==> src/rtl/transport_pkg.sv <==
// Shared state encodings and song-address remap defaults for the transport controller.
package transport_pkg;

    localparam logic [1:0] STATE_STANDBY = 2'b00;
    localparam logic [1:0] STATE_PLAY    = 2'b01;
    localparam logic [1:0] STATE_RECORD  = 2'b10;
    localparam logic [1:0] STATE_PAUSED  = 2'b11;

    typedef enum logic [1:0] {
        ST_STANDBY = STATE_STANDBY,
        ST_PLAY    = STATE_PLAY,
        ST_RECORD  = STATE_RECORD,
        ST_PAUSED  = STATE_PAUSED
    } state_t;

    localparam int DEF_REMAP_THRESH = 6;
    localparam int DEF_REMAP_OFFSET = 2;

endpackage

==> src/rtl/edge_detect.sv <==
// Rising-edge detector for a synced button level; prev resets high so a button
// held through reset does not look like a fresh press.
module edge_detect (
    input  logic clk,
    input  logic reset_n,
    input  logic i_level,
    output logic o_rise
);

    logic r_prev;

    // NOTE: sequential state is always assigned with <= so every flop samples pre-edge values.
    always_ff @(posedge clk) begin
        if (!reset_n) begin
            r_prev <= 1'b1;
        end else begin
            r_prev <= i_level;
        end
    end

    assign o_rise = i_level & ~r_prev;

endmodule

==> src/rtl/transport_fsm.sv <==
// Transport controller: standby/play/record/pause sequencing with latched song settings.
// Optional build macro LOOP_PLAYBACK_EN restarts the song on song_done while in PLAY.
module transport_fsm
    import transport_pkg::*;
#(
    parameter int NUM_TRACKS   = 4,
    parameter int SONG_W       = 4,
    parameter int EFX_W        = 7,
    parameter int EFXVAL_W     = 17,
    parameter int REMAP_THRESH = DEF_REMAP_THRESH,
    parameter int REMAP_OFFSET = DEF_REMAP_OFFSET
) (
    input  logic                  clk,
    input  logic                  reset_n,
    input  logic                  but_ent,
    input  logic                  but_pause,
    input  logic [SONG_W-1:0]     song_name_sel,
    input  logic [NUM_TRACKS-1:0] track_arm_sel,
    input  logic [EFX_W-1:0]      effects_sel,
    input  logic [EFXVAL_W-1:0]   effect_values_sel,
    input  logic                  song_done,
    output logic [SONG_W-1:0]     song_name,
    output logic [SONG_W-1:0]     song_choice,
    output logic [NUM_TRACKS-1:0] track_rec_en,
    output logic [EFX_W-1:0]      effects,
    output logic [EFXVAL_W-1:0]   effect_values,
    output logic                  start_song,
    output logic                  pause_song,
    output logic [1:0]            cfsm_state
);

    state_t                r_state, w_next_state;
    state_t                r_resume, w_next_resume;
    logic                  r_start_song, w_start_next;
    logic                  r_pause_song;
    logic                  w_latch;
    logic                  w_ent_ev, w_pause_ev;
    logic [SONG_W-1:0]     w_choice;
    logic [SONG_W-1:0]     r_song_name, r_song_choice;
    logic [NUM_TRACKS-1:0] r_track_rec;
    logic [EFX_W-1:0]      r_effects;
    logic [EFXVAL_W-1:0]   r_effect_values;

    edge_detect u_ent_edge (
        .clk     (clk),
        .reset_n (reset_n),
        .i_level (but_ent),
        .o_rise  (w_ent_ev)
    );

    edge_detect u_pause_edge (
        .clk     (clk),
        .reset_n (reset_n),
        .i_level (but_pause),
        .o_rise  (w_pause_ev)
    );

    assign w_choice = (int'(song_name_sel) < REMAP_THRESH) ? song_name_sel
                                                           : song_name_sel + SONG_W'(REMAP_OFFSET);

    // NOTE: every always_comb output gets a default first so no path can infer a latch.
    always_comb begin
        w_next_state  = r_state;
        w_next_resume = r_resume;
        w_start_next  = 1'b0;
        w_latch       = 1'b0;
        case (r_state)
            ST_STANDBY: begin
                if (w_ent_ev) begin
                    w_latch      = 1'b1;
                    w_start_next = 1'b1;
                    w_next_state = (|track_arm_sel) ? ST_RECORD : ST_PLAY;
                end
            end
            ST_PLAY, ST_RECORD: begin
                // The start_song cycle belongs to the memory handshake; events there are dropped.
                if (!r_start_song) begin
                    if (song_done) begin
`ifdef LOOP_PLAYBACK_EN
                        if (r_state == ST_PLAY) begin
                            w_start_next = 1'b1;
                        end else begin
                            w_next_state = ST_STANDBY;
                        end
`else
                        w_next_state = ST_STANDBY;
`endif
                    end else if (w_ent_ev) begin
                        w_next_state = ST_STANDBY;
                    end else if (w_pause_ev) begin
                        w_next_resume = r_state;
                        w_next_state  = ST_PAUSED;
                    end
                end
            end
            ST_PAUSED: begin
                if (song_done || w_ent_ev) begin
                    w_next_state = ST_STANDBY;
                end else if (w_pause_ev) begin
                    w_next_state = r_resume;
                end
            end
            default: w_next_state = ST_STANDBY;
        endcase
    end

    always_ff @(posedge clk) begin
        if (!reset_n) begin
            r_state         <= ST_STANDBY;
            r_resume        <= ST_PLAY;
            r_start_song    <= 1'b0;
            r_pause_song    <= 1'b1;
            r_song_name     <= '0;
            r_song_choice   <= '0;
            r_track_rec     <= '0;
            r_effects       <= '0;
            r_effect_values <= '0;
        end else begin
            r_state      <= w_next_state;
            r_resume     <= w_next_resume;
            r_start_song <= w_start_next;
            r_pause_song <= (w_next_state == ST_STANDBY) || (w_next_state == ST_PAUSED);
            if (w_latch) begin
                r_song_name     <= song_name_sel;
                r_song_choice   <= w_choice;
                r_track_rec     <= track_arm_sel;
                r_effects       <= effects_sel;
                r_effect_values <= effect_values_sel;
            end
        end
    end

    // Armed tracks stay latched but only reach the recorder while a recording is live or paused.
    assign track_rec_en  = ((r_state == ST_RECORD) ||
                            (r_state == ST_PAUSED && r_resume == ST_RECORD)) ? r_track_rec : '0;
    assign song_name     = r_song_name;
    assign song_choice   = r_song_choice;
    assign effects       = r_effects;
    assign effect_values = r_effect_values;
    assign start_song    = r_start_song;
    assign pause_song    = r_pause_song;
    assign cfsm_state    = r_state;

endmodule

==> config.mk <==
export PLATFORM = ihp-sg13g2
export DESIGN_NAME = transport_fsm
export DESIGN_NICKNAME = d
export VERILOG_FILES = /design/src/rtl/transport_pkg.sv /design/src/rtl/edge_detect.sv /design/src/rtl/transport_fsm.sv
export SDC_FILE = /design/constraint.sdc
export NUM_CORES = 1
export LEC_CHECK = 0
export BUFFER_PORTS_ARGS = -buffer_cell sg13g2_buf_2
export CAP_MARGIN = 40
export CORE_MARGIN = 17
export CORE_UTILIZATION = 50
export DETAILED_ROUTE_END_ITERATION = 10
export PLACE_DENSITY_LB_ADDON = 0.1
export SKIP_CTS_REPAIR_TIMING = 1
export SLEW_MARGIN = 20
export SYNTH_ARGS = -nofsm -noshare
export SYNTH_HDL_FRONTEND = slang
export SYNTH_SLANG_ARGS = --single-unit
==> constraint.sdc <==
create_clock -name clk -period 1.3 [get_ports clk]
set_input_delay 0.26 -clock clk [delete_from_list [all_inputs] [get_ports clk]]
set_output_delay 0.26 -clock clk [all_outputs]
set_load 0.02 [all_outputs]
### Word level (Yosys, flattened, before mapping)

Cells that the tools add are included.

* $add $sub $neg: 1
* multiply operators: 0
* div/mod/pow operators: 0
* magnitude comparators: 1
* equal/unequal tests: 5
* shift-type cells: 0
* multiplexer cells: 13
* bitwise logic cells: 7
* reductions and logical operators: 9

Operators by type and width (count)
* two-way mux 2 bit: 8
* == test 2 bit, second input constant: 4
* two-way mux 4 bit: 2
* case mux 2 bit (3 select lines): 1
* inverter 1 bit: 5
* AND reduction 5 bit: 1
* adder 4 x 2 -> 4 bit, second input constant: 1
* zero test 2 bit: 2
* less-than comparator 4 x 3 -> 1 bit, second input constant: 1
* OR reduction 4 bit: 1
* logical OR 1 bit: 3
* AND 1 bit: 2
* == test 2 x 1 -> 1 bit, second input constant: 1
* two-way mux 1 bit: 2
* OR reduction 2 bit: 1
* logical AND 1 bit: 1

* flip-flop bits (word level): 44
* bits in latches: 0
* memory bits (writable): 0
* ROM bits: 0
* input port bits: 37
* logic and storage cells: 47
* memories kept: 0

### Depth between registers and ports, before layout

Gate-level depths: netlist (run 1).

* word-level depth: 9
* depth in mapped cells: 6
* depth with buffers taken out: 5

### Hierarchy

Synthesis (run 1) repeated with hierarchy kept, for this count alone.

* cells, all modules: 182
* area total of the unflattened synthesis: 3792.1 µm²

Modules (own cells, without submodules)
* transport_fsm: times used 1, cells an instance 174, area an instance 3636.1 µm², seq. area each 2008.5 µm²
* edge_detect: times used 2, cells an instance 4, area an instance 78.0 µm², seq. area each 49.0 µm²

### Worst setup path before layout (run 1)

No wires, ideal clock.

* kind: input to register
* from: input port but_ent
* to: register r_pause_song (netlist: pause_song)
* setup time: 0.125 ns
* data arrival time: 0.904 ns
* data required time: 1.175 ns
* slack: 0.271 ns
* stages: 6
* buffers on the path: 1
* path through: nor2b_2 > and2_1 > buf_8 > a22oi_1 > a221oi_1 > o21ai_1

* longest elaborated chain between the ends: 7

RTL lines
* from (decl): line transport_fsm.sv:15 `input logic but_ent,`
* AND 1 bit (*): line edge_detect.sv:21 `assign o_rise = i_level & ~r_prev;`
* two-way mux 2 bit: line transport_fsm.sv:88 `end else if (w_ent_ev) begin`
* two-way mux 2 bit: line transport_fsm.sv:78 `if (song_done) begin`
* two-way mux 2 bit: line transport_fsm.sv:77 `if (!r_start_song) begin`
* case mux 2 bit (3 select lines) (*): line transport_fsm.sv:67 `case (r_state)`
* == test 2 bit or zero test 2 bit (tied branches): line transport_fsm.sv:122 `r_pause_song <= (w_next_state == ST_STANDBY) || (w_next_state == ST_PAUSED);`
* logical OR 1 bit (*): line transport_fsm.sv:122
* to (signal assigned): line transport_fsm.sv:122
* to (decl): line transport_fsm.sv:35 `logic r_pause_song;`

Every way passes the cells marked *; elsewhere a longest branch is shown, timed or not.
A chain may end at the register's enable or synchronous reset.

### Final worst setup path (run 1)

* from: register r_state[1] (netlist: cfsm_state[1])
* to: output port track_rec_en[1]

* longest elaborated chain between the ends: 4

RTL lines
* from (decl): line transport_fsm.sv:32 `state_t r_state, w_next_state;`
* from (signal assigned): line transport_fsm.sv:119 `r_state <= w_next_state;`
* == test 2 bit: line transport_fsm.sv:135 `(r_state == ST_PAUSED && r_resume == ST_RECORD)) ? r_track_rec : '0;`
* logical AND 1 bit: line transport_fsm.sv:135
* logical OR 1 bit (*): line transport_fsm.sv:134 `assign track_rec_en = ((r_state == ST_RECORD) ||`
* two-way mux 4 bit (*): line transport_fsm.sv:135
* to (decl): line transport_fsm.sv:24 `output logic [NUM_TRACKS-1:0] track_rec_en,`

Marks and branches as above.

==> flow_summary.json, run 1 <==
{
  "gp_congestion": 0.5037,
  "powerDensity_nw_per_um2": 542.8,
  "cts_tree": "built",
  "drt_iter0_drc": 93,
  "grt_max_degree": 9,
  "ios": 77,
  "synth_seq_cells": 43,
  "fin_cells": 362,
  "grt_pass1_vias": 1887,
  "nets": 396,
  "dpl_cell_area_um2": 4665,
  "cts_sinks": 43,
  "rsz0062_at_grt": "false",
  "clockRootBuffer": "buf_4",
  "drc_errors": 0,
  "timing.rr.start": "cfsm_state[0]",
  "crit_required_ns": 1.04,
  "synth.distinct_cells": 26,
  "tightest_slew_ns": 0.3317,
  "fp.dieW_um": 119.2,
  "antenna_found_initial": 0,
  "finalSetupViolations": 0,
  "htreeDepth": 3,
  "dp_cells": 348,
  "period_needed_ns": 1.183,
  "synthCells": 223,
  "cts_made_buffers": 9,
  "wl_per_cell_um": 20.49,
  "grt.total_usage_pct": 7.644,
  "reg2regPathDepth": 6,
  "worstHoldStart": "but_ent",
  "cts_buffer_depth": 2,
  "diodes": 0,
  "hold_viol": 0,
  "start_util_pct": 51.65,
  "dr.pass1.iters": 4,
  "r2r_setup_slack_ns": 0.23,
  "yosysSeqAreaShare_pct": 58.05,
  "drive_gt1_share_pct": 25.97,
  "die_h_um": 119.2,
  "power.leakage_nw": 160.5,
  "dr_wl_metal3_um": 3005,
  "start_kind": "register",
  "clkLatencyLatePin_ns": 0.23,
  "coreArea_um2": 7025,
  "taps": 0,
  "rows": 22,
  "via_per_inst": 4.948,
  "clk_pin_slew_worst_paths_ns": 0.05,
  "cp_max_fo": 6,
  "finalMaxSlewViolations": 0,
  "min_period_over_period_pct": 91.04,
  "wl_metal2_um": 4264,
  "r2r_end": "effect_values[7]",
  "final.setup.tns_ns": 0,
  "syn_area_um2": 3629,
  "dpl.hpwl_um": 5980,
  "crit_arrival_ns": 0.92,
  "max_freq_ghz": 0.8450,
  "num_vias": 1791,
  "syn_avg_cell_area_um2": 16.27,
  "status": "finished clean",
  "finClkSkew_ns": 0.003966,
  "grt_pass1_wl_um": 11850,
  "setup.worst_path.end_class": "primary output",
  "hold_end": "u_ent_edge.r_prev",
  "grt.overflow.total": 0,
  "drv_cap": 0,
  "hold_depth": 2,
  "wl_metal4_um": 119,
  "critPathKind": "register to primary output",
  "relSlewSlack_pct": 86.77,
  "placement.io_buffers": 76,
  "drv_fanout": 0,
  "drtAntennaViolNets": 0,
  "stdcell_area_um2": 4828,
  "hold_path.class": "primary input to register",
  "wirelength_um": 7416,
  "ys_warn_count": 1,
  "dieArea_um2": 14210,
  "fin_hold_ws_ns": 0.1923,
  "areaGrowthSynthToFinish_pct": 33.05,
  "ir_drop_uv": 6527
}
==> power breakdown <==
part           total, mW  internal, mW  switching (mW)
sequential          1.85          1.83          0.0174
clock              0.573         0.266           0.307
combinational      0.200        0.0836           0.117
==> registers in the layout (all words and copies together) (netlist names) <==
signal and cells:
song_choice 3, cfsm_state 2, effect_values 17, u_pause_edge.r_prev 1, song_name 4, r_resume 2
effects 7, pause_song 1, r_track_rec 4, start_song 1, u_ent_edge.r_prev 1
==> cells in the final DEF, fill, tap and decap left out, types with 3 or more instances in the layout <==
cell type / n
buf_2: 80
nand2_1: 70
dfrbpq_1: 43
tiehi: 43
a21oi_1: 39
buf_1: 15
inv_1: 10
buf_4: 10
o21ai_1: 9
and2_1: 7
nor2_1: 7
nand3_1: 4
nand2b_1: 3
a22oi_1: 3
nor2b_1: 3
==> cell usage after synthesis <==
cell / n / area share, %
a221oi_1: 2 / 0.80
buf_1: 8 / 1.6
a21o_1: 1 / 0.35
buf_8: 1 / 0.65
buf_2: 4 / 1.0
xnor2_1: 1 / 0.40
and2_1: 7 / 1.8
or2_1: 2 / 0.50
o21ai_1: 9 / 2.3
a22oi_1: 3 / 0.90
or4_1: 1 / 0.40
nand2b_2: 1 / 0.40
nor2b_2: 1 / 0.35
nor2_1: 7 / 1.4
nor2_2: 1 / 0.30
nor2b_1: 3 / 0.75
a21oi_1: 40 / 10
nor3_1: 2 / 0.50
tiehi: 1 / 0.20
dfrbpq_1: 43 / 58
nor4_1: 2 / 0.60
inv_1: 5 / 0.75
or3_1: 1 / 0.35
nand2_1: 70 / 14
nand2b_1: 3 / 0.75
nand3_1: 4 / 1.0
==> cells by family after synthesis <==
| logic type | share of synthesized area, % |
|---|---|
| AOI/OAI and AO/OA | 14.30 |
| buffers and inverters | 4.000 |
| other | 0.2000 |
| xor gates and xnor gates | 0.4000 |
| and+or+nand+nor | 23.05 |
| DFF | 58.05 |
==> through the flow <==
stage / worst slack [ns] / power, mW / util [%]
finish: 0.1165 / 2.621 / 68.72
global route: 0.03206 / 2.716 / 68.72
CTS: 0.04331 / 2.633 / 68.65
detailed placement: 0.09226 / 2.070 / 66.40
global placement: 0.1377 / 2.064 / 66.40
floorplan: 0.2713 / 1.975 / -
==> per-layer routing <==
metal	global-route usage, %	share of wire (%)	vias up
Metal4	0	1.6	2
Metal2	20.70	57	757
Metal1	-	-	1001
Metal5	0	0.36	-
Metal3	11.06	41	31
==> worst max-delay path, stage by stage, from the launching register on <==
cell and delay, ns:
dfrbpq_1 0.25, inv_1 0.12, a21oi_2 0.11, and2_1 0.11, buf_2 0.10
==> how the worst max path moves through the flow <==
| stage | startpoint | endpoint | slack, ns |
|---|---|---|---|
| after floorplan | but_ent | pause_song | 0.27 |
| after global placement | but_ent | r_track_rec[1] | 0.14 |
| after detailed placement | but_ent | effect_values[7] | 0.09 |
| after CTS | cfsm_state[1] | track_rec_en[1] | 0.04 |
| after global routing | cfsm_state[1] | track_rec_en[1] | 0.03 |
| final | cfsm_state[1] | track_rec_en[1] | 0.12 |
==> cell type report <==
cell class | instances | area (um2)
clock buffers | 9 | 130.6
clock inverters | 5 | 27.22
repair buffers | 96 | 849.1
multi-input cells | 161 | 1375
inverters | 5 | 27.22
fillers | 362 | 2197
tie cells | 43 | 312.1
flip-flops and latches | 43 | 2107
No activity file was read; power rests on OpenSTA's default activity.
==> run 2: changes to the inputs <==
==> constraint.sdc (replaced) <==
create_clock -name clk -period 1.3 [get_ports clk]
set_input_delay 0.195 -clock clk [delete_from_list [all_inputs] [get_ports clk]]
set_output_delay 0.195 -clock clk [all_outputs]
set_load 0.02 [all_outputs]
==> flow_summary.json, run 2 (synthesis results as in run 1) <==
{
  "status": "finished clean",
  "rsz0062_at_grt": "false",
  "grt_util_metal4_pct": 0,
  "total_power_mw": 2.611,
  "stdcell_area_um2": 4826,
  "layout_common_cells": "buf_2 (81), nand2_1 (70), dfrbpq_1 (43), tiehi (43), a21oi_1 (40)",
  "wl_metal4_um": 281,
  "grt_pass1_wl_um": 11940,
  "crit_required_ns": 1.11,
  "largest_reg_flops": 17,
  "finalSetupViolations": 0,
  "layout_commonest_cell": "buf_2",
  "dp_cells": 347,
  "drc_errors": 0,
  "grt_max_degree": 9,
  "hold_path.class": "primary input to register",
  "power.leakage_nw": 157.1,
  "max_freq_ghz": 0.8533,
  "intPower_mw": 2.181,
  "htreeDepth": 3,
  "wl_metal2_um": 4097,
  "hold_depth": 3,
  "powerDensity_nw_per_um2": 540.9,
  "cts_made_buffers": 9,
  "fin_hold_ws_ns": 0.1358,
  "drv_cap": 0,
  "hold_viol": 0,
  "via_per_inst": 4.986,
  "drive_gt1_share_pct": 26.04,
  "relSlewSlack_pct": 87.78,
  "wl_per_cell_um": 20.69,
  "hold_end": "effect_values[5]",
  "gp_congestion": 0.5060,
  "grt.total_usage_pct": 7.607,
  "wirelength_um": 7470,
  "grt_pass1_vias": 1921,
  "grt_busiest_layer": "Metal2",
  "grt.metal2_usage_pct": 20.30,
  "areaGrowthSynthToFinish_pct": 33.00,
  "dr.pass1.iters": 4,
  "cp_max_fo": 6,
  "dr_wl_metal3_um": 3091,
  "reg2regPathDepth": 6,
  "die_h_um": 119.2,
  "setup.worst_path.end_class": "primary output",
  "final.setup.tns_ns": 0,
  "timing.rr.start": "cfsm_state[1]",
  "p_sw_mw": 0.4292,
  "coreArea_um2": 7025,
  "min_period_over_period_pct": 90.14,
  "r2r_end": "effects[2]",
  "power_frac_seq_pct": 70.7,
  "comb_power_share_pct": 7.7,
  "period_needed_ns": 1.172,
  "critPathKind": "register to primary output",
  "drtAntennaViolNets": 0,
  "tightest_slew_ns": 0.3063,
  "placement.io_buffers": 76,
  "fp.dieW_um": 119.2,
  "cts_tree": "built",
  "worstHoldStart": "effect_values_sel[5]",
  "nets": 395,
  "dieArea_um2": 14210,
  "start_kind": "register",
  "cts_sinks": 43,
  "clkLatencyLatePin_ns": 0.22,
  "fin_cells": 361,
  "drt_iter0_drc": 117,
  "dpl.hpwl_um": 6001,
  "finClkSkew_ns": 0.005280,
  "swShare_pct": 16.44,
  "finalMaxSlewViolations": 0,
  "taps": 0,
  "use_metal3_pct": 11.24,
  "rows": 22,
  "crit_arrival_ns": 0.98,
  "clockPowerShare_pct": 21.5,
  "drv_fanout": 0,
  "num_vias": 1800,
  "diodes": 0,
  "cts_buffer_depth": 2,
  "start_util_pct": 51.65,
  "r2r_setup_slack_ns": 0.19,
  "ir_drop_uv": 7187,
  "dpl_cell_area_um2": 4668,
  "ios": 77,
  "clk_pin_slew_worst_paths_ns": 0.05,
  "clockRootBuffer": "buf_4",
  "antenna_found_initial": 0,
  "grt.overflow.total": 0
}
-- run 2: final cells by class --
cell class | instances | area, um2
inverter | 5 | 27.22
clock buffer | 9 | 130.6
clock inverter | 5 | 27.22
tie | 43 | 312.1
fill | 366 | 2199
sequential | 43 | 2107
timing repair buffer | 95 | 852.8
multi-input combinational | 161 | 1370
-- run 2: worst max path at each step --
stage / start / endpoint / slack [ns] / depth (start not counted)
2_1_floorplan: cfsm_state[0] / pause_song / 0.32 / 6
3_3_place_gp: but_ent / effect_values[15] / 0.18 / 7
3_5_place_dp: but_ent / effects[2] / 0.10 / 7
4_1_cts: cfsm_state[1] / track_rec_en[1] / 0.09 / 4
5_1_grt: cfsm_state[1] / track_rec_en[0] / 0.01 / 4
6_report: cfsm_state[1] / track_rec_en[1] / 0.13 / 4
-- run 2: power by group through the flow --
stage | Combinational (mW) | Sequential, mW | Clock, mW
global placement | 0.197 | 1.87 | 0
CTS | 0.202 | 1.85 | 0.582
detailed placement | 0.201 | 1.87 | 0
global route | 0.227 | 1.85 | 0.638
finish | 0.202 | 1.85 | 0.562
floorplan | 0.0891 | 1.89 | 0
-- run 2: worst max-delay path, cell delays in order, from the launching register on --
cell,delay (ns)
dfrbpq_1,0.26
inv_1,0.11
a21oi_1,0.17
and2_1,0.13
buf_2,0.10
-- run 2: layer usage --
layer   share of wire, %  vias up
Metal2                55      757
Metal5                 0        -
Metal1                 -     1004
Metal3                41       39
Metal4               3.8        0
-- run 2: through the flow --
stage | util (%) | worst slack [ns]
after floorplan | - | 0.3240
after global placement | 66.45 | 0.1785
after detailed placement | 66.45 | 0.1021
after CTS | 68.70 | 0.08559
after global routing | 68.70 | 0.01333
final | 68.70 | 0.1281
==> run 3: changes to the inputs <==
--- a/config.mk
+++ b/config.mk
@@ -8,7 +8,8 @@
 export BUFFER_PORTS_ARGS = -buffer_cell sg13g2_buf_2
 export CAP_MARGIN = 40
 export CORE_MARGIN = 17
-export CORE_UTILIZATION = 50
+export CORE_UTILIZATION = 52
+export CTS_BUF_LIST = sg13g2_buf_8
 export DETAILED_ROUTE_END_ITERATION = 10
 export PLACE_DENSITY_LB_ADDON = 0.1
 export SKIP_CTS_REPAIR_TIMING = 1
==> flow_summary.json, run 3 (synthesis results as in run 1) <==
{
  "dpl.hpwl_um": 5937,
  "crit_buf_inv": 2,
  "setup.worst_path.end_class": "primary output",
  "powerDensity_nw_per_um2": 592.6,
  "layout_common_cells": "buf_2 (81), nand2_1 (70), dfrbpq_1 (43), tiehi (43), a21oi_1 (40)",
  "crit_family": "flip-flops",
  "grt_max_degree": 9,
  "hold_path.class": "primary input to register",
  "rsz0062_at_grt": "false",
  "start_kind": "register",
  "drt_iter0_drc": 89,
  "cts_made_buffers": 9,
  "drv_cap": 0,
  "hold_viol": 0,
  "min_period_over_period_pct": 83.95,
  "antenna_found_initial": 0,
  "worstPathCellList": "inv_1 -> a21oi_1 -> and2_1 -> buf_2",
  "drtAntennaViolNets": 0,
  "dieArea_um2": 13810,
  "power.leakage_nw": 132.7,
  "grt_pass1_wl_um": 11470,
  "drc_errors": 0,
  "reg2regPathDepth": 6,
  "cp_max_fo": 6,
  "fp.dieW_um": 117.5,
  "dr.pass1.iters": 4,
  "htreeDepth": 3,
  "cts_tree": "built",
  "period_needed_ns": 1.091,
  "rows": 21,
  "status": "finished clean",
  "cts_sinks": 43,
  "r2r_setup_slack_ns": 0.21,
  "max_freq_ghz": 0.9163,
  "areaGrowthSynthToFinish_pct": 35.25,
  "stdcell_area_um2": 4908,
  "placement.io_buffers": 76,
  "critPathKind": "register to primary output",
  "final.setup.tns_ns": 0,
  "via_per_inst": 4.975,
  "ios": 77,
  "crit_required_ns": 1.11,
  "hold_depth": 3,
  "nets": 394,
  "grt.overflow.total": 0,
  "largest_reg_flops": 17,
  "start_util_pct": 55.05,
  "grt.total_usage_pct": 7.426,
  "taps": 0,
  "diodes": 0,
  "r2r_end": "song_name[3]",
  "coreArea_um2": 6592,
  "worstHoldStart": "song_name_sel[0]",
  "drive_gt1_share_pct": 26.39,
  "layout_commonest_cell": "buf_2",
  "tightest_slew_ns": 0.3186,
  "crit_arrival_ns": 0.90,
  "drv_fanout": 0,
  "timing.rr.start": "cfsm_state[0]",
  "num_vias": 1791,
  "cpPeakStageDelay_ns": 0.24,
  "finClkSkew_ns": 0.001665,
  "die_h_um": 117.5,
  "clockRootBuffer": "buf_8",
  "dpl_cell_area_um2": 4668,
  "finalMaxSlewViolations": 0,
  "total_power_mw": 2.908,
  "cts_buffer_depth": 2,
  "wl_per_cell_um": 20.17,
  "relSlewSlack_pct": 87.29,
  "finalSetupViolations": 0,
  "slowest_stage": "dfrbpq_1",
  "grt_pass1_vias": 1888,
  "gp_congestion": 0.5118,
  "clk_pin_slew_worst_paths_ns": 0.03,
  "ir_drop_uv": 5886,
  "hold_end": "song_name[0]",
  "wirelength_um": 7260,
  "clkLatencyLatePin_ns": 0.17
}
run 3: cell type report:
type | instances | area [um2]
repair buffers | 94 | 852.8
fillers | 309 | 1684
clock buffers | 9 | 212.3
inverters | 5 | 27.22
tie cells | 43 | 312.1
clock inverters | 5 | 27.22
flip-flops and latches | 43 | 2107
multi-input cells | 161 | 1370
run 3: routing by layer:
layer	vias to the layer above	routed length, um	track usage, %
Metal5	-	0	0
Metal4	0	103	0
Metal3	31	3028	11.15
Metal2	757	4129	19.63
Metal1	1003	-	-
run 3: power by group:
part	switching [mW]	internal, mW	total [mW]
Sequential	0.0171	1.84	1.85
Combinational	0.117	0.0848	0.202
Clock	0.332	0.520	0.852
run 3: worst max-delay path by stage:
stage	start	end	slack, ns	cells after the start
after floorplan	cfsm_state[0]	pause_song	0.32	6
after global placement	but_ent	effect_values[7]	0.17	7
after detailed placement	but_ent	effect_values[4]	0.11	7
after CTS	cfsm_state[1]	track_rec_en[0]	0.20	4
after global routing	cfsm_state[0]	song_name[3]	0.11	6
final	cfsm_state[1]	track_rec_en[3]	0.21	4
run 3: tightest hold or removal path: stages:
cell	delay, ns
buf_2	0.06
nand2_1	0.03
a21oi_1	0.04
run 3: per-stage QoR:
step                cells  setup slack, ns  util, %  hold WS [ns]
floorplan             265           0.3240        -        0.2766
CTS                   360           0.1982    74.46        0.1877
global placement      346           0.1704    70.82        0.2848
finish                360           0.2086    74.46        0.1925
detailed placement    346           0.1131    70.82        0.2883
global route          360           0.1074    74.46        0.1882
